<file path="config.mk">
export PLATFORM = ihp-sg13g2
export DESIGN_NAME = fft_mem_scheduler
export DESIGN_NICKNAME = d
export VERILOG_FILES = /design/src/rtl/fft_pkg.sv /design/src/rtl/fft_addr_gen.sv /design/src/rtl/fft_mem_scheduler.sv
export SDC_FILE = /design/constraint.sdc
export NUM_CORES = 1
export LEC_CHECK = 0
export CORE_AREA = 18 18 231 234
export CTS_BUF_LIST = sg13g2_buf_2 sg13g2_buf_4 sg13g2_buf_8
export CTS_CLUSTER_DIAMETER = 200
export DETAILED_ROUTE_END_ITERATION = 10
export DIE_AREA = 0 0 249 252
export DONT_BUFFER_PORTS = 1
export PLACE_DENSITY = 0.8
export SYNTH_ARGS = -nofsm -noshare
export SYNTH_HDL_FRONTEND = slang
export SYNTH_SLANG_ARGS = --single-unit
</file>
<file path="constraint.sdc">
create_clock -name i_clk -period 2.6 [get_ports i_clk]
set_input_delay 0.39 -clock i_clk [delete_from_list [all_inputs] [get_ports i_clk]]
set_output_delay 0.39 -clock i_clk [all_outputs]
set_load 0.03 [all_outputs]
</file>
<file path="src/rtl/fft_pkg.sv">
// Shared types and defaults for the FFT sample-RAM scheduler.
package fft_pkg;

  localparam int unsigned N_LOG2_DEF   = 10;
  localparam int unsigned DATA_W_DEF   = 32;
  localparam int unsigned BFLY_LAT_DEF = 16;
  // Tag address field width; must be at least the largest N_LOG2 instantiated.
  localparam int unsigned TAG_ADDR_W   = N_LOG2_DEF;

  typedef enum logic [1:0] {
    ST_IDLE,
    ST_RUN,
    ST_DRAIN,
    ST_DONE
  } state_e;

  typedef struct packed {
    logic                  valid;
    logic [TAG_ADDR_W-1:0] addr_a;
    logic [TAG_ADDR_W-1:0] addr_b;
  } tag_t;

endpackage

</file>
<file path="src/rtl/fft_addr_gen.sv">
// Stage/butterfly counters and in-place radix-2 DIT address/twiddle generation.
module fft_addr_gen
  import fft_pkg::*;
#(
  parameter int unsigned N_LOG2 = N_LOG2_DEF,
  localparam int unsigned STAGE_W = (N_LOG2 > 1) ? $clog2(N_LOG2) : 1
) (
  input  logic              clk_i,
  input  logic              rst_i,
  input  logic              clr_i,
  input  logic              k_adv_i,
  input  logic              stage_adv_i,
  output logic [STAGE_W-1:0] stage_o,
  output logic [N_LOG2-1:0] addr_a_o,
  output logic [N_LOG2-1:0] addr_b_o,
  output logic [N_LOG2-2:0] tw_o,
  output logic              last_k_o,
  output logic              last_stage_o
);

  localparam int unsigned K_W = N_LOG2 - 1;

  logic [STAGE_W-1:0] stage_q, stage_d;
  logic [K_W-1:0]     k_q, k_d;
  logic [N_LOG2-1:0]  k_ext, span, pos, base;
  logic [STAGE_W:0]   up_shift;

  // k wraps to zero after the last butterfly so the next stage starts clean.
  always_comb begin
    stage_d = stage_q;
    k_d     = k_q;
    if (clr_i) begin
      stage_d = '0;
      k_d     = '0;
    end else begin
      if (k_adv_i)     k_d     = k_q + K_W'(1);
      if (stage_adv_i) stage_d = stage_q + STAGE_W'(1);
    end
  end

  always_ff @(posedge clk_i) begin
    if (rst_i) begin
      stage_q <= '0;
      k_q     <= '0;
    end else begin
      stage_q <= stage_d;
      k_q     <= k_d;
    end
  end

  always_comb begin
    k_ext        = N_LOG2'(k_q);
    span         = N_LOG2'(1) << stage_q;
    pos          = k_ext & (span - N_LOG2'(1));
    up_shift     = (STAGE_W+1)'(stage_q) + (STAGE_W+1)'(1);
    base         = (k_ext >> stage_q) << up_shift;
    addr_a_o     = base | pos;
    addr_b_o     = addr_a_o + span;
    tw_o         = K_W'(pos << (STAGE_W'(K_W) - stage_q));
    last_k_o     = &k_q;
    last_stage_o = (stage_q == STAGE_W'(N_LOG2 - 1));
  end

  assign stage_o = stage_q;

endmodule

</file>
<file path="src/rtl/fft_mem_scheduler.sv">
// In-place radix-2 DIT FFT sequencer and host arbiter for a dual-port sample RAM.
// Optional build macro FFT_SCHED_STAGE_SCALE_EN adds a per-stage butterfly halving flag.
module fft_mem_scheduler
  import fft_pkg::*;
#(
  parameter int unsigned N_LOG2   = N_LOG2_DEF,
  parameter int unsigned DATA_W   = DATA_W_DEF,
  parameter int unsigned BFLY_LAT = BFLY_LAT_DEF
) (
  input  logic              i_clk,
  input  logic              i_rst,
  input  logic              i_start,
  output logic              o_busy,
  output logic              o_done,
  input  logic              i_host_req,
  input  logic              i_host_we,
  input  logic [N_LOG2-1:0] i_host_addr,
  input  logic [DATA_W-1:0] i_host_wdata,
  output logic              o_host_gnt,
  output logic [DATA_W-1:0] o_host_rdata,
  output logic [N_LOG2-1:0] o_ram_addr_a,
  output logic [N_LOG2-1:0] o_ram_addr_b,
  output logic              o_ram_we_a,
  output logic              o_ram_we_b,
  output logic [DATA_W-1:0] o_ram_wdata_a,
  output logic [DATA_W-1:0] o_ram_wdata_b,
  input  logic [DATA_W-1:0] i_ram_rdata_a,
  input  logic [DATA_W-1:0] i_ram_rdata_b,
`ifdef FFT_SCHED_STAGE_SCALE_EN
  input  logic [N_LOG2-1:0] i_scale_mask,
  output logic              o_bf_scale,
`endif
  output logic              o_bf_valid,
  output logic [DATA_W-1:0] o_bf_a,
  output logic [DATA_W-1:0] o_bf_b,
  output logic [N_LOG2-2:0] o_bf_tw_idx,
  input  logic [DATA_W-1:0] i_bf_x,
  input  logic [DATA_W-1:0] i_bf_y
);

  localparam int unsigned DEPTH   = BFLY_LAT + 1;
  localparam int unsigned STAGE_W = (N_LOG2 > 1) ? $clog2(N_LOG2) : 1;

  state_e             state_q, state_d;
  tag_t               tag_q [DEPTH];
  tag_t               tag_in, tag_out;
  logic               busy_q, done_q, bf_valid_q;
  logic [N_LOG2-2:0]  tw_q;
  logic [STAGE_W-1:0] stage;
  logic [N_LOG2-1:0]  gen_addr_a, gen_addr_b;
  logic [N_LOG2-2:0]  gen_tw;
  logic               last_k, last_stage;
  logic               wb_c, rd_c, pending_c, stage_adv_c, gen_clr_c, host_gnt_c;

  fft_addr_gen #(.N_LOG2(N_LOG2)) u_addr_gen (
    .clk_i        (i_clk),
    .rst_i        (i_rst),
    .clr_i        (gen_clr_c),
    .k_adv_i      (rd_c),
    .stage_adv_i  (stage_adv_c),
    .stage_o      (stage),
    .addr_a_o     (gen_addr_a),
    .addr_b_o     (gen_addr_b),
    .tw_o         (gen_tw),
    .last_k_o     (last_k),
    .last_stage_o (last_stage)
  );

  assign tag_out   = tag_q[DEPTH-1];
  assign wb_c      = tag_out.valid;
  assign rd_c      = (state_q == ST_RUN) && !wb_c;
  assign gen_clr_c = (state_q == ST_IDLE);
  assign host_gnt_c = i_host_req && !i_rst && ((state_q == ST_IDLE) || (state_q == ST_DONE));

  // Tags still in flight other than the one writing back this cycle.
  always_comb begin
    pending_c = 1'b0;
    for (int unsigned i = 0; i + 1 < DEPTH; i++) pending_c = pending_c | tag_q[i].valid;
  end

  always_comb begin
    state_d     = state_q;
    stage_adv_c = 1'b0;
    case (state_q)
      ST_IDLE:  if (i_start) state_d = ST_RUN;
      ST_RUN:   if (rd_c && last_k) state_d = ST_DRAIN;
      ST_DRAIN: begin
        // Leave on the cycle of the last write so the next read sees written data.
        if (!pending_c) begin
          if (last_stage) begin
            state_d = ST_DONE;
          end else begin
            state_d     = ST_RUN;
            stage_adv_c = 1'b1;
          end
        end
      end
      ST_DONE:  state_d = ST_IDLE;
      default:  state_d = ST_IDLE;
    endcase
  end

  always_comb begin
    tag_in        = '0;
    tag_in.valid  = rd_c;
    tag_in.addr_a = TAG_ADDR_W'(gen_addr_a);
    tag_in.addr_b = TAG_ADDR_W'(gen_addr_b);
  end

  // RAM port mux: write-back beats butterfly read beats host.
  always_comb begin
    o_ram_addr_a  = '0;
    o_ram_addr_b  = '0;
    o_ram_we_a    = 1'b0;
    o_ram_we_b    = 1'b0;
    o_ram_wdata_a = '0;
    o_ram_wdata_b = '0;
    if (!i_rst) begin
      if (wb_c) begin
        o_ram_addr_a  = N_LOG2'(tag_out.addr_a);
        o_ram_addr_b  = N_LOG2'(tag_out.addr_b);
        o_ram_we_a    = 1'b1;
        o_ram_we_b    = 1'b1;
        o_ram_wdata_a = i_bf_x;
        o_ram_wdata_b = i_bf_y;
      end else if (rd_c) begin
        o_ram_addr_a = gen_addr_a;
        o_ram_addr_b = gen_addr_b;
      end else if (host_gnt_c) begin
        o_ram_addr_a  = i_host_addr;
        o_ram_we_a    = i_host_we;
        o_ram_wdata_a = i_host_wdata;
      end
    end
  end

  always_ff @(posedge i_clk) begin
    if (i_rst) begin
      state_q    <= ST_IDLE;
      busy_q     <= 1'b0;
      done_q     <= 1'b0;
      bf_valid_q <= 1'b0;
      tw_q       <= '0;
      for (int unsigned i = 0; i < DEPTH; i++) tag_q[i] <= '0;
    end else begin
      state_q    <= state_d;
      busy_q     <= (state_d == ST_RUN) || (state_d == ST_DRAIN);
      done_q     <= (state_d == ST_DONE);
      bf_valid_q <= rd_c;
      if (rd_c) tw_q <= gen_tw;
      tag_q[0] <= tag_in;
      for (int unsigned i = 1; i < DEPTH; i++) tag_q[i] <= tag_q[i-1];
    end
  end

`ifdef FFT_SCHED_STAGE_SCALE_EN
  logic scale_q;
  always_ff @(posedge i_clk) begin
    if (i_rst)     scale_q <= 1'b0;
    else if (rd_c) scale_q <= i_scale_mask[stage];
  end
  assign o_bf_scale = scale_q;
`else
  logic unused_stage;
  assign unused_stage = ^stage;
`endif

  assign o_busy       = busy_q;
  assign o_done       = done_q;
  assign o_bf_valid   = bf_valid_q;
  assign o_bf_tw_idx  = tw_q;
  assign o_bf_a       = i_ram_rdata_a;
  assign o_bf_b       = i_ram_rdata_b;
  assign o_host_gnt   = host_gnt_c;
  assign o_host_rdata = i_ram_rdata_a;

endmodule
</file>
After elaboration in Yosys (flattened, before gate mapping) --
Memory sizes are Yosys's and may differ from the RTL's. Cells that the tools add are included.
Cells by class: $lt $le $gt $ge 0, bitwise logic cells 34, muxes and demuxes 47, multipliers 0, add/sub/neg operators 6, reductions and logical operators 11, div/mod/pow operators 0, shift-type cells 4, equal/unequal tests 7
Operators with widths (number):
- 21-bit two-way mux | 17
- 32-bit two-way mux | 6
- 10-bit two-way mux | 7
- 1-bit OR | 32
- 1-bit two-way mux | 12
- 10-bit adder | 1
- 9-bit by 10-bit AND with 10-bit output | 1
- 10-bit OR | 1
- 1-bit by 4-bit left shift with 10-bit output, first input constant | 1
- 10-bit by 4-bit left shift with 9-bit output | 1
- 10-bit by 5-bit left shift with 10-bit output | 1
- 9-bit by 4-bit right shift with 10-bit output | 1
- 10-bit by 1-bit subtractor with 10-bit output, second input constant | 1
- 9-bit by 1-bit adder with 9-bit output, second input constant | 1
- 9-bit AND reduction | 1
- 2-bit equality test, second input constant | 4
- 2-bit two-way mux | 4
- 2-bit one-hot mux with 4 select lines | 1
- 4-bit by 1-bit adder with 5-bit output, second input constant | 1
- 4-bit by 1-bit adder with 4-bit output, second input constant | 1
- 2-bit by 1-bit equality test with 1-bit output, second input constant | 2
- 4-bit equality test, second input constant | 1
- 1-bit logical AND | 4
- 4-bit subtractor, first input constant | 1
- 4 further kinds | 6
Word-level totals: RAM bits 357, output and inout bits 195, bits in read-only memories 0, word-level logic and storage cells 117, latch bits 0, input bits 175, flip-flop bits (word level) 27, memories kept 1
Memories:
- tag_q | depth 17, bits a word 21, read ports 17, clocked after memory_dff 0, wr ports 17, RTL line fft_mem_scheduler.sv:45 | tag_t tag_q [DEPTH];

Longest topological paths before layout --
Gate-level depths: netlist of the first run. An unclocked memory read counts as a cell.
depth after elaboration 20, gate-level depth with buffers 9, mapped depth without buffers 6

Cells and area by module --
A second synthesis of the first run with hierarchy kept.
Second synthesis, totals: cell total of the unflattened synthesis 1343, area, all modules 27598.6 sq um
By module, submodules not included:
- fft_mem_scheduler | sequential area each 18125.9 sq um, area an instance 24632.5 sq um, cells an instance 1089, instances 1
- fft_addr_gen | sequential area each 636.9 sq um, area an instance 2966.1 sq um, cells an instance 254, instances 1

Worst setup path before layout of the first run --
OpenSTA, ideal clock, no wires.
path kind in2out, start input port i_rst, end output port o_ram_addr_a[2], stages on the path 7, slack 0.698 ns, arrival time 1.512 ns, buffers on the path 3, required time 2.210 ns, cell sequence buf_1 > nor4_2 > nor2b_1 > buf_2 > buf_8 > a22oi_1 > a21oi_1
On the way: word-level cells in the longest chain between the ends 7
RTL lines:
- from (decl) | RTL line fft_mem_scheduler.sv:11 | input logic i_rst,
- 1-bit logical NOT
- 1-bit logical AND (2 in a row) | RTL line fft_mem_scheduler.sv:73 | assign host_gnt_c = i_host_req && !i_rst && ((state_q == ST_IDLE) || (state_q == ST_DONE));
- named net o_host_gnt | RTL line fft_mem_scheduler.sv:19 | output logic o_host_gnt,
- 10-bit two-way mux | RTL line fft_mem_scheduler.sv:129 | end else if (host_gnt_c) begin
- 10-bit two-way mux | RTL line fft_mem_scheduler.sv:126 | end else if (rd_c) begin
- 10-bit two-way mux | RTL line fft_mem_scheduler.sv:119 | if (wb_c) begin
- 10-bit two-way mux | RTL line fft_mem_scheduler.sv:118 | if (!i_rst) begin
- to (decl) | RTL line fft_mem_scheduler.sv:21 | output logic [N_LOG2-1:0] o_ram_addr_a,
The timed path passes the listed nets, and every way through them passes these cells.

Worst setup path after layout of the first run --
start register u_addr_gen.stage_q[0] (netlist: u_addr_gen.stage_o[0]), end output port o_ram_addr_b[9]
On the way: word-level cells in the longest chain between the ends 8, elaborated cells between the ends (all ways) 11, classes of those cells add/sub (3); shift (3); mux (3); bitwise (2)
RTL lines:
- from (decl) | RTL line fft_addr_gen.sv:23 | logic [STAGE_W-1:0] stage_q, stage_d;
- from (signal assigned) | RTL line fft_addr_gen.sv:46 | stage_q <= stage_d;
- 1-bit by 4-bit left shift with 10-bit output | RTL line fft_addr_gen.sv:53 | span = N_LOG2'(1) << stage_q;
- 10-bit by 1-bit subtractor with 10-bit output | RTL line fft_addr_gen.sv:54 | pos = k_ext & (span - N_LOG2'(1));
- 9-bit by 10-bit AND with 10-bit output | RTL line fft_addr_gen.sv:54
- 10-bit OR | RTL line fft_addr_gen.sv:57 | addr_a_o = base | pos;
- 10-bit adder * | RTL line fft_addr_gen.sv:58 | addr_b_o = addr_a_o + span;
- 10-bit two-way mux * | RTL line fft_mem_scheduler.sv:126
- 10-bit two-way mux * | RTL line fft_mem_scheduler.sv:119
- 10-bit two-way mux * | RTL line fft_mem_scheduler.sv:118
- to (decl) | RTL line fft_mem_scheduler.sv:22 | output logic [N_LOG2-1:0] o_ram_addr_b,
Every way passes the cells marked *; elsewhere a longest branch is shown, timed or not.

==> results.ini, run 1 <==
[timing]
finalSetupViolCount=0
drv_fanout=0
clock.fmax_ghz=0.414
fin_skew_ns=0.0125
rsz0062_at_grt=no
final.period_utilization_pct=92.8
max_slew.worst_pin.slew_ns=0.472
finalHoldViolCount=0
finalMaxSlewViolations=0
tns_ns=0
layout_min_cycle_time_ns=2.41
relSlewSlack_pct=81.2

[routing]
ant_nets=0
wl_per_cell_um=27.0
vias=8698
via_per_inst=5.40
drtIter0Drc=633
firstDrtPassIters=5
drc_errors=0
wl_um=43500

[min_path]
hold_class=in2reg
min-delay-start=i_rst
worstHoldEndpoint=tag_q[0][12]
hold_path_depth=1

[clocking]
cts_made_buffers=57
clkTransAtPathRegs_ns=0.03
cts_root_buf=buf_8
clock_sinks=383
ctsHoldBuffers=0
htreeDepth=3
cts.path.max_buffers=3
clk_latency_ns=0.29
cts_tree=built

[floorplanning]
die_y_um=252
rows=56
coreArea_mm2=0.0450
dieArea_mm2=0.0627
io_pins=370
die_w_um=249
initial_core_util_pct=59.9
tap_cells=0

[power_and_ir_drop]
p_leak_nw=1090
ir_drop_mv=3.96
p_per_area_mw_per_mm2=368

[global_route]
grt.overflow.total=0
antenna_found_initial=0
grt_pass1_vias=8742
grt.total_usage_pct=8.87
grt_pass1_wl_um=64600
grt_max_degree=369

[synthesis]
synth_area_mm2=0.0269
seq_area_frac_synth_pct=69.6
syn_inst=1287
ys_ff_latch=383
ys.flop_type=dfrbpq_1
avgSynthCellArea_um2=20.9
ys_types=36
yosysWarnings=2

[placed_design]
place_congestion=0.639
dpl_cell_area_mm2=0.0288
io_buffers=0
hpwl_um=33100
place_inst=1547

[critical_path]
cp-end-kind=output pin
worstRegToRegCells=8
r2r_start=u_addr_gen.stage_o[1]
cp.arrival_ns=2.02
rrSetupSlack_ns=0.83
critPathKind=reg2out
crit_fanout=8
cp.required_ns=2.21
rr_endpoint=tag_q[0][19]
crit_path_start_kind=flop

[final_layout]
final-instance-count-excl-fill=1610
layout.nets=1783
syn2layout_area_growth_pct=11.9
final_cell_mix=dfrbpq_1, tiehi, nor2b_1, buf_8, a22oi_1
postLayoutCellArea_mm2=0.0302
drive_above_1_share_pct=5.04

[run_status]
status=completed

[job]
maxCapViolCount=0

[Yosys cell counts (8+ instances only)]
library cell,number,area share [%]
nor2_1,45,1.2
nor2b_1,353,12
buf_1,158,4.3
nand2_1,38,1.0
nor3_1,9,0.30
buf_4,9,0.48
o21ai_1,28,0.94
buf_2,9,0.30
a221oi_1,10,0.54
a21oi_1,30,1.0
nor4_1,8,0.32
inv_1,42,0.85
dfrbpq_1,383,70
mux2_1,9,0.61
nand3_1,8,0.27
and2_1,44,1.5
a22oi_1,49,2.0
[worst max path at each step]
stage	from	to	depth (start not counted)
floorplan	i_rst	o_ram_addr_a[2]	7
global placement	state_q[0]	o_ram_addr_a[4]	7
detailed placement	u_addr_gen.stage_o[0]	o_ram_addr_b[5]	7
CTS	u_addr_gen.stage_o[0]	o_ram_addr_b[5]	7
global route	state_q[0]	o_ram_addr_a[4]	7
finish	u_addr_gen.stage_o[0]	o_ram_addr_b[9]	6
[metal layers]
layer	GRT usage, %	wire [um]
Metal5	0	142
Metal4	2.62	4660
Metal3	13.2	18100
Metal2	20.6	20700
[final cells by class]
cell class              count  area [um^2]
multi-input cells         680         6450
diodes                      3         16.3
clock buffers              57         1340
flip-flops and latches    383        18800
tie cells                 383         2780
inverters                  42          229
clock inverters             1         5.44
repair buffers             61          568
fillers                  1973        14900
[timing repair]
item                       in CTS  in global routing
setup buffers                   0                  2
resized for setup               0                  0
setup endpoints to repair       0                  1
[sequential cells by signal, indices dropped and copies added, names as in the netlist]
name,cells
tag_q,357
u_addr_gen.k_q,9
state_q,2
u_addr_gen.stage_o,4
o_done,1
o_busy,1
o_bf_tw_idx,9
[per-stage QoR]
step	setup slack (ns)	total power, mW	utilization, %	hold WS (ns)
2_1_floorplan	0.698	8.34	-	0.246
3_3_place_gp	0.492	8.22	63.9	0.247
3_5_place_dp	0.476	8.23	63.9	0.248
4_1_cts	0.150	11.1	66.9	0.237
5_1_grt	0.0278	11.4	67.0	0.215
6_report	0.187	11.1	67.0	0.176
[cells by family (layout without fill, tap and decap cells)]
family,after synthesis,in the layout,synth area share (%)
multiplexers,11,11,0.754
other,1,386,0.0269
AO/OA/AOI/OAI,121,121,4.65
buffers and inverters,223,161,6.41
AND/OR/NAND/NOR,535,535,17.8
XOR/XNOR,13,13,0.700
flip-flops,383,383,69.6
[power by group]
part	internal (mW)	switching [mW]
sequential	7.99	0.0142
combinational	0.0284	0.133
clock	1.62	1.30
[critical path: stages (launching register included)]
cell and delay, ns:
dfrbpq_1 0.25, buf_1 0.23, mux2_2 0.26, nand2_1 0.07, nand4_1 0.20, a221oi_1 0.41, o21ai_1 0.32
No activity file was read; power rests on OpenSTA's default activity.
==> inputs of run 2 (changes only) <==
--- a/config.mk
+++ b/config.mk
@@ -5,11 +5,12 @@
 export SDC_FILE = /design/constraint.sdc
 export NUM_CORES = 1
 export LEC_CHECK = 0
-export CORE_AREA = 18 18 231 234
+export ABC_AREA = 1
+export CORE_AREA = 18 18 235 238
 export CTS_BUF_LIST = sg13g2_buf_2 sg13g2_buf_4 sg13g2_buf_8
 export CTS_CLUSTER_DIAMETER = 200
 export DETAILED_ROUTE_END_ITERATION = 10
-export DIE_AREA = 0 0 249 252
+export DIE_AREA = 0 0 253 256
 export DONT_BUFFER_PORTS = 1
 export PLACE_DENSITY = 0.8
 export SYNTH_ARGS = -nofsm -noshare
==> run 2 against run 1 <==
Net effect: wire length is 2.2% higher; sequential share of layout area decreased by 1.3 points; clock skew grew 0.0032 ns; setup slack improved by 0.0028 ns; sequential power about the same; final cell count increased by 9.0%; maximum frequency grew 0.11%; via count grew 6.0%; clock-buffer cell count is the same; critical path depth increased by 7; global-route usage increased by 0.062 points; critical path type unchanged; largest cell class unchanged; largest power group unchanged; highest routed layer unchanged.
==> results.ini, run 2 <==
[run_status]
status=completed

[routing]
wl_metal2_um=23600
drc_errors=0
wl_metal4_um=1900
drtIter0Drc=580
ant_nets=0
via_per_inst=5.25
vias=9222
wl_metal3_um=19000
firstDrtPassIters=5
wl_per_cell_um=25.4
dr.max_layer_used=Metal5
wl_um=44500

[timing]
layout_min_cycle_time_ns=2.41
fin_skew_ns=0.0158
finalMaxSlewViolations=0
final.period_utilization_pct=92.7
finalSetupViolCount=0
setup_slack_ns=0.189
tns_ns=0
clock.fmax_ghz=0.415
drv_fanout=0
rsz0062_at_grt=no
max_slew.worst_pin.slew_ns=0.468
finalHoldViolCount=0
relSlewSlack_pct=81.3

[final_layout]
final_cell_mix=tiehi, dfrbpq_1, nor2b_1, nand2_1, inv_1
insertedDiodeCount=0
drive_above_1_share_pct=5.81
seqCellArea_mm2=0.0188
layout.nets=1931
postLayoutCellArea_mm2=0.0308
multi_input_area_mm2=0.00705
final_common_cell=tiehi
syn2layout_area_growth_pct=10.8
regMostFlops=tag_q
largest_register_ffs=357
fill_cells=2157

[synthesis]
seq_area_frac_synth_pct=67.5
syn_inst=1442
avgSynthCellArea_um2=19.3
synth_top_area_share_pct=67.5
ys_types=32
yosysTopAreaCell=dfrbpq_1
ys.flop_type=dfrbpq_1
yosysMostFrequentCell=dfrbpq_1
synth_area_mm2=0.0278
yosysWarnings=2
ys_top_cells_by_count=dfrbpq_1, nor2b_1, nand2_1, buf_1, inv_1
synthTopCellsByArea=dfrbpq_1, nor2b_1, nand2_1, buf_1, o21ai_1
ys_ff_latch=383

[floorplanning]
coreArea_mm2=0.0466
die_y_um=256
io_pins=370
dieArea_mm2=0.0648
initial_core_util_pct=59.6
die_w_um=253
tap_cells=0
rows=57

[global_route]
grt.total_usage_pct=8.94
grt_pass1_vias=9462
antenna_found_initial=0
grt_pass1_wl_um=67800
grt.overflow.total=0
grt_max_degree=369

[critical_path]
worst_path_max_delay_cell=o21ai_1
cpPeakStageDelay_ns=0.36
worstPathCellList=buf_2, buf_1, nand2_1, nand2_1, nand2_1, nand2_1, nand2_2, nand3_1, nand2_2, nand2_1, nand4_1, and2_1, o21ai_1
cp.required_ns=2.21
cp.arrival_ns=2.02
critPathMostFrequentCell=nand2_1
crit_path_start_kind=flop
crit_fanout=7
cp-end-kind=output pin
critPathKind=reg2out
worstRegToRegCells=11

[placed_design]
dpl_cell_area_mm2=0.0294
place_congestion=0.644
io_buffers=0
dp_worst_setup_slack_ns=0.425
hpwl_um=34100

[clocking]
cts_root_buf=buf_8
clock_sinks=383
cts.path.max_buffers=3
clkTransAtPathRegs_ns=0.03
htreeDepth=3
clk_latency_ns=0.30
cts_made_buffers=57
cts_tree=built

[job]
maxCapViolCount=0

[min_path]
hold_class=in2reg
hold_path_depth=1

[power_and_ir_drop]
total_power_mw=11.1
p_per_area_mw_per_mm2=361
p_leak_nw=1140
ir_drop_mv=3.69

## run 2: cell types whose count changed after synthesis, sizes merged, moves of 10 or more
cell    previous run  this run
a221oi            10         0
buf              181       169
a22oi             49        11
a21oi             30        41
nand2             40       166
mux2              11         1
nor2              48        72
and2              44         8
inv               42        86
nand3              8        43
o21ai             28        59
## run 2: per-layer routing
layer   global-route usage, %  vias to the layer above
Metal5                      0                        -
Metal4                  0.628                       13
Metal3                   13.8                      306
Metal2                   22.4                     3960
Metal1                      -                     4943
## run 2: cell families (layout without fill, tap and decap cells)
logic type	Yosys count	in the layout	synth area share, %
AO/OA/AOI/OAI	114	114	3.85
XOR/XNOR	3	3	0.157
buffers and inverters	255	186	7.07
flip-flops	383	383	67.5
multiplexers	1	1	0.0653
other	1	383	0.0261
AND/OR/NAND/NOR	685	685	21.3
## run 2: report_power, final
part / internal [mW] / switching, mW
clock: 1.62 / 1.31
sequential: 7.98 / 0.00694
combinational: 0.0318 / 0.151
## run 2: stage by stage
step | std cells | util (%) | hold WS (ns)
6_report | 1755 | 66.0 | 0.176
5_1_grt | 1755 | 66.0 | 0.224
4_1_cts | 1754 | 66.0 | 0.246
3_5_place_dp | 1696 | 63.1 | 0.248
3_3_place_gp | 1696 | 63.1 | 0.247
2_1_floorplan | 1824 | - | 0.246
## run 2: worst paths after layout
check	from	endpoint	slack [ns]
setup reg to reg	u_addr_gen.stage_o[3]	o_bf_tw_idx[7]	0.71
hold / removal	i_rst	tag_q[0][237]	0.18
hold reg to reg	tag_q[0][330]	tag_q[0][351]	0.25
setup / recovery	u_addr_gen.stage_o[0]	o_ram_addr_a[1]	0.19
## run 2: layout make-up
cell class / count / area share [%]
sequential: 383 / 61.0
clock buffer: 57 / 4.37
timing repair buffer: 42 / 1.02
clock inverter: 1 / 0.0177
inverter: 86 / 1.70
multi-input combinational: 803 / 22.9
tie: 383 / 9.03
## run 2: critical path: cells and delay by family (launching register included)
kind	cells	cell delay, ns
buffers and inverters	2	0.31
and+or+nand+nor	10	0.82
DFF	1	0.24
AOI/OAI and AO/OA	1	0.36
## run 2: repair_timing
item                                    4_1_cts  5_1_grt
resized for setup                             0        7
endpoints found under the setup margin        0       14
setup buffers                                 0        1
hold buffers                                  0        0
==> inputs of run 3 (changes only) <==
--- a/config.mk
+++ b/config.mk
@@ -6,13 +6,16 @@
 export NUM_CORES = 1
 export LEC_CHECK = 0
 export ABC_AREA = 1
-export CORE_AREA = 18 18 235 238
+export CAP_MARGIN = 20
+export CELL_PAD_IN_SITES_DETAIL_PLACEMENT = 0
+export CELL_PAD_IN_SITES_GLOBAL_PLACEMENT = 1
+export CORE_AREA = 18 18 246 249
 export CTS_BUF_LIST = sg13g2_buf_2 sg13g2_buf_4 sg13g2_buf_8
 export CTS_CLUSTER_DIAMETER = 200
 export DETAILED_ROUTE_END_ITERATION = 10
-export DIE_AREA = 0 0 253 256
+export DIE_AREA = 0 0 264 267
 export DONT_BUFFER_PORTS = 1
-export PLACE_DENSITY = 0.8
+export PLACE_DENSITY_LB_ADDON = 0.1
 export SYNTH_ARGS = -nofsm -noshare
 export SYNTH_HDL_FRONTEND = slang
 export SYNTH_SLANG_ARGS = --single-unit
==> run 3 against run 2 <==
Net effect: wire length up 2.0%; via count decreased by 0.42%; die area is 8.8% higher; cell area increased by 0.27%; global-route usage decreased by 0.57 points; largest cell class unchanged.
==> results.ini, run 3 (synthesized netlist as in run 2, its figures left out) <==
[timing]
hold-worst-slack_ns=0.176
max_slew.worst_pin.slew_ns=0.436
finalSetupViolCount=0
clock.fmax_ghz=0.414
tns_ns=0
fin_skew_ns=0.0175
finalMaxSlewViolations=0
layout_min_cycle_time_ns=2.42
drv_fanout=0
final.period_utilization_pct=93.0
relSlewSlack_pct=82.6
finalHoldViolCount=0
rsz0062_at_grt=no

[clocking]
clk_latency_ns=0.30
cts_root_buf=buf_8
clkTransAtPathRegs_ns=0.04
htreeDepth=3
cts_tree=built
cts.path.max_buffers=3
cts_made_buffers=57
clock_sinks=383

[run_status]
status=completed

[critical_path]
worst_path_max_delay_cell=o21ai_1
cp.required_ns=2.21
critPathKind=reg2out
worstPathCellList=buf_1, buf_1, nor2_1, nand2_1, nand3_1, nand2_1, nand2_1, nand2_1, nand2_1, nand3_1, nand2_1, inv_1, o21ai_1
crit_family=simple AND/OR/NAND/NOR gates
cp-end-kind=output pin
cp.arrival_ns=2.03
crit_fanout=8
cpPeakStageDelay_ns=0.36
critPathMostFrequentCell=nand2_1
critPathBufInv=3
crit_path_start_kind=flop

[job]
maxCapViolCount=0

[placed_design]
place_congestion=0.526
io_buffers=0
place_inst=1709
hpwl_um=34200

[min_path]
hold_class=in2reg

[floorplanning]
die_w_um=264
die_y_um=267
dieArea_mm2=0.0705
initial_core_util_pct=53.8
tap_cells=0
coreArea_mm2=0.0516
rows=60
io_pins=370

[routing]
vias=9183
drtIter0Drc=650
firstDrtPassIters=4
wl_um=45400
wl_metal3_um=19300
via_per_inst=5.20
ant_nets=0
wl_per_cell_um=25.7
wl_metal2_um=23900
drc_errors=0
wl_metal4_um=2190

[power_and_ir_drop]
ir_drop_mv=11.9
p_leak_nw=1430
p_per_area_mw_per_mm2=360

[global_route]
antenna_found_initial=1
grt.total_usage_pct=8.37
grt_max_degree=369
grt.overflow.total=0
grt_pass1_vias=9533
grt_pass1_wl_um=68900

[final_layout]
final_cell_mix=dfrbpq_1, tiehi, nor2b_1, nand2_1, inv_1
insertedDiodeCount=0
regMostFlops=tag_q
final-instance-count-excl-fill=1767
syn2layout_area_growth_pct=11.1
fill_cells=2632
layout.nets=1943
drive_above_1_share_pct=5.60
largest_register_ffs=357

run 3: cell count changes in the layout (fill, tap and decap cells not counted), sizes merged:
| cell | change |
|---|---|
| buf | +12 |
run 3: worst paths after layout:
path	cells past startpoint	start	endpoint	slack (ns)
min reg2reg	1	tag_q[0][286]	tag_q[0][307]	0.25
max reg2reg	12	u_addr_gen.stage_o[3]	o_bf_tw_idx[7]	0.62
min	1	i_rst	tag_q[0][336]	0.18
max	13	u_addr_gen.stage_o[1]	o_ram_addr_a[3]	0.18
run 3: stage by stage:
| stage | total power, mW | util, % | setup slack, ns | area (um^2) |
|---|---|---|---|---|
| CTS | 11.2 | 59.8 | 0.161 | 30900 |
| detailed placement | 8.23 | 57.2 | 0.512 | 29500 |
| global placement | 8.23 | 57.2 | 0.496 | 29500 |
| floorplan | 8.35 | - | 0.880 | 30600 |
| global route | 11.4 | 59.8 | 0.0133 | 30900 |
| finish | 11.1 | 59.8 | 0.183 | 30900 |
run 3: cell type report:
cell class	count	area [um^2]	share of cell area, %
flip-flops and latches	383	18800	60.8
multi-input cells	803	7050	22.8
tie cells	383	2780	9.01
clock buffers	57	1340	4.36
inverters	86	524	1.70
repair buffers	54	397	1.29
clock inverters	1	5.44	0.0176
run 3: power by group:
group	internal, mW	switching (mW)
registers	7.98	0.00716
logic	0.0322	0.141
clock network	1.62	1.34
run 3: repair_timing:
| action | in CTS | in global routing |
|---|---|---|
| resized for setup | 0 | 2 |
| setup endpoints to repair | 0 | 5 |
| setup buffers | 0 | 0 |
| hold buffers | 0 | 0 |
run 3: routing by layer:
metal	vias up	track usage, %	share of wire [%]
Metal3	302	12.9	43
Metal2	3905	20.4	53
Metal4	6	0.998	4.8
Metal1	4970	-	-
Metal5	-	0	0.059
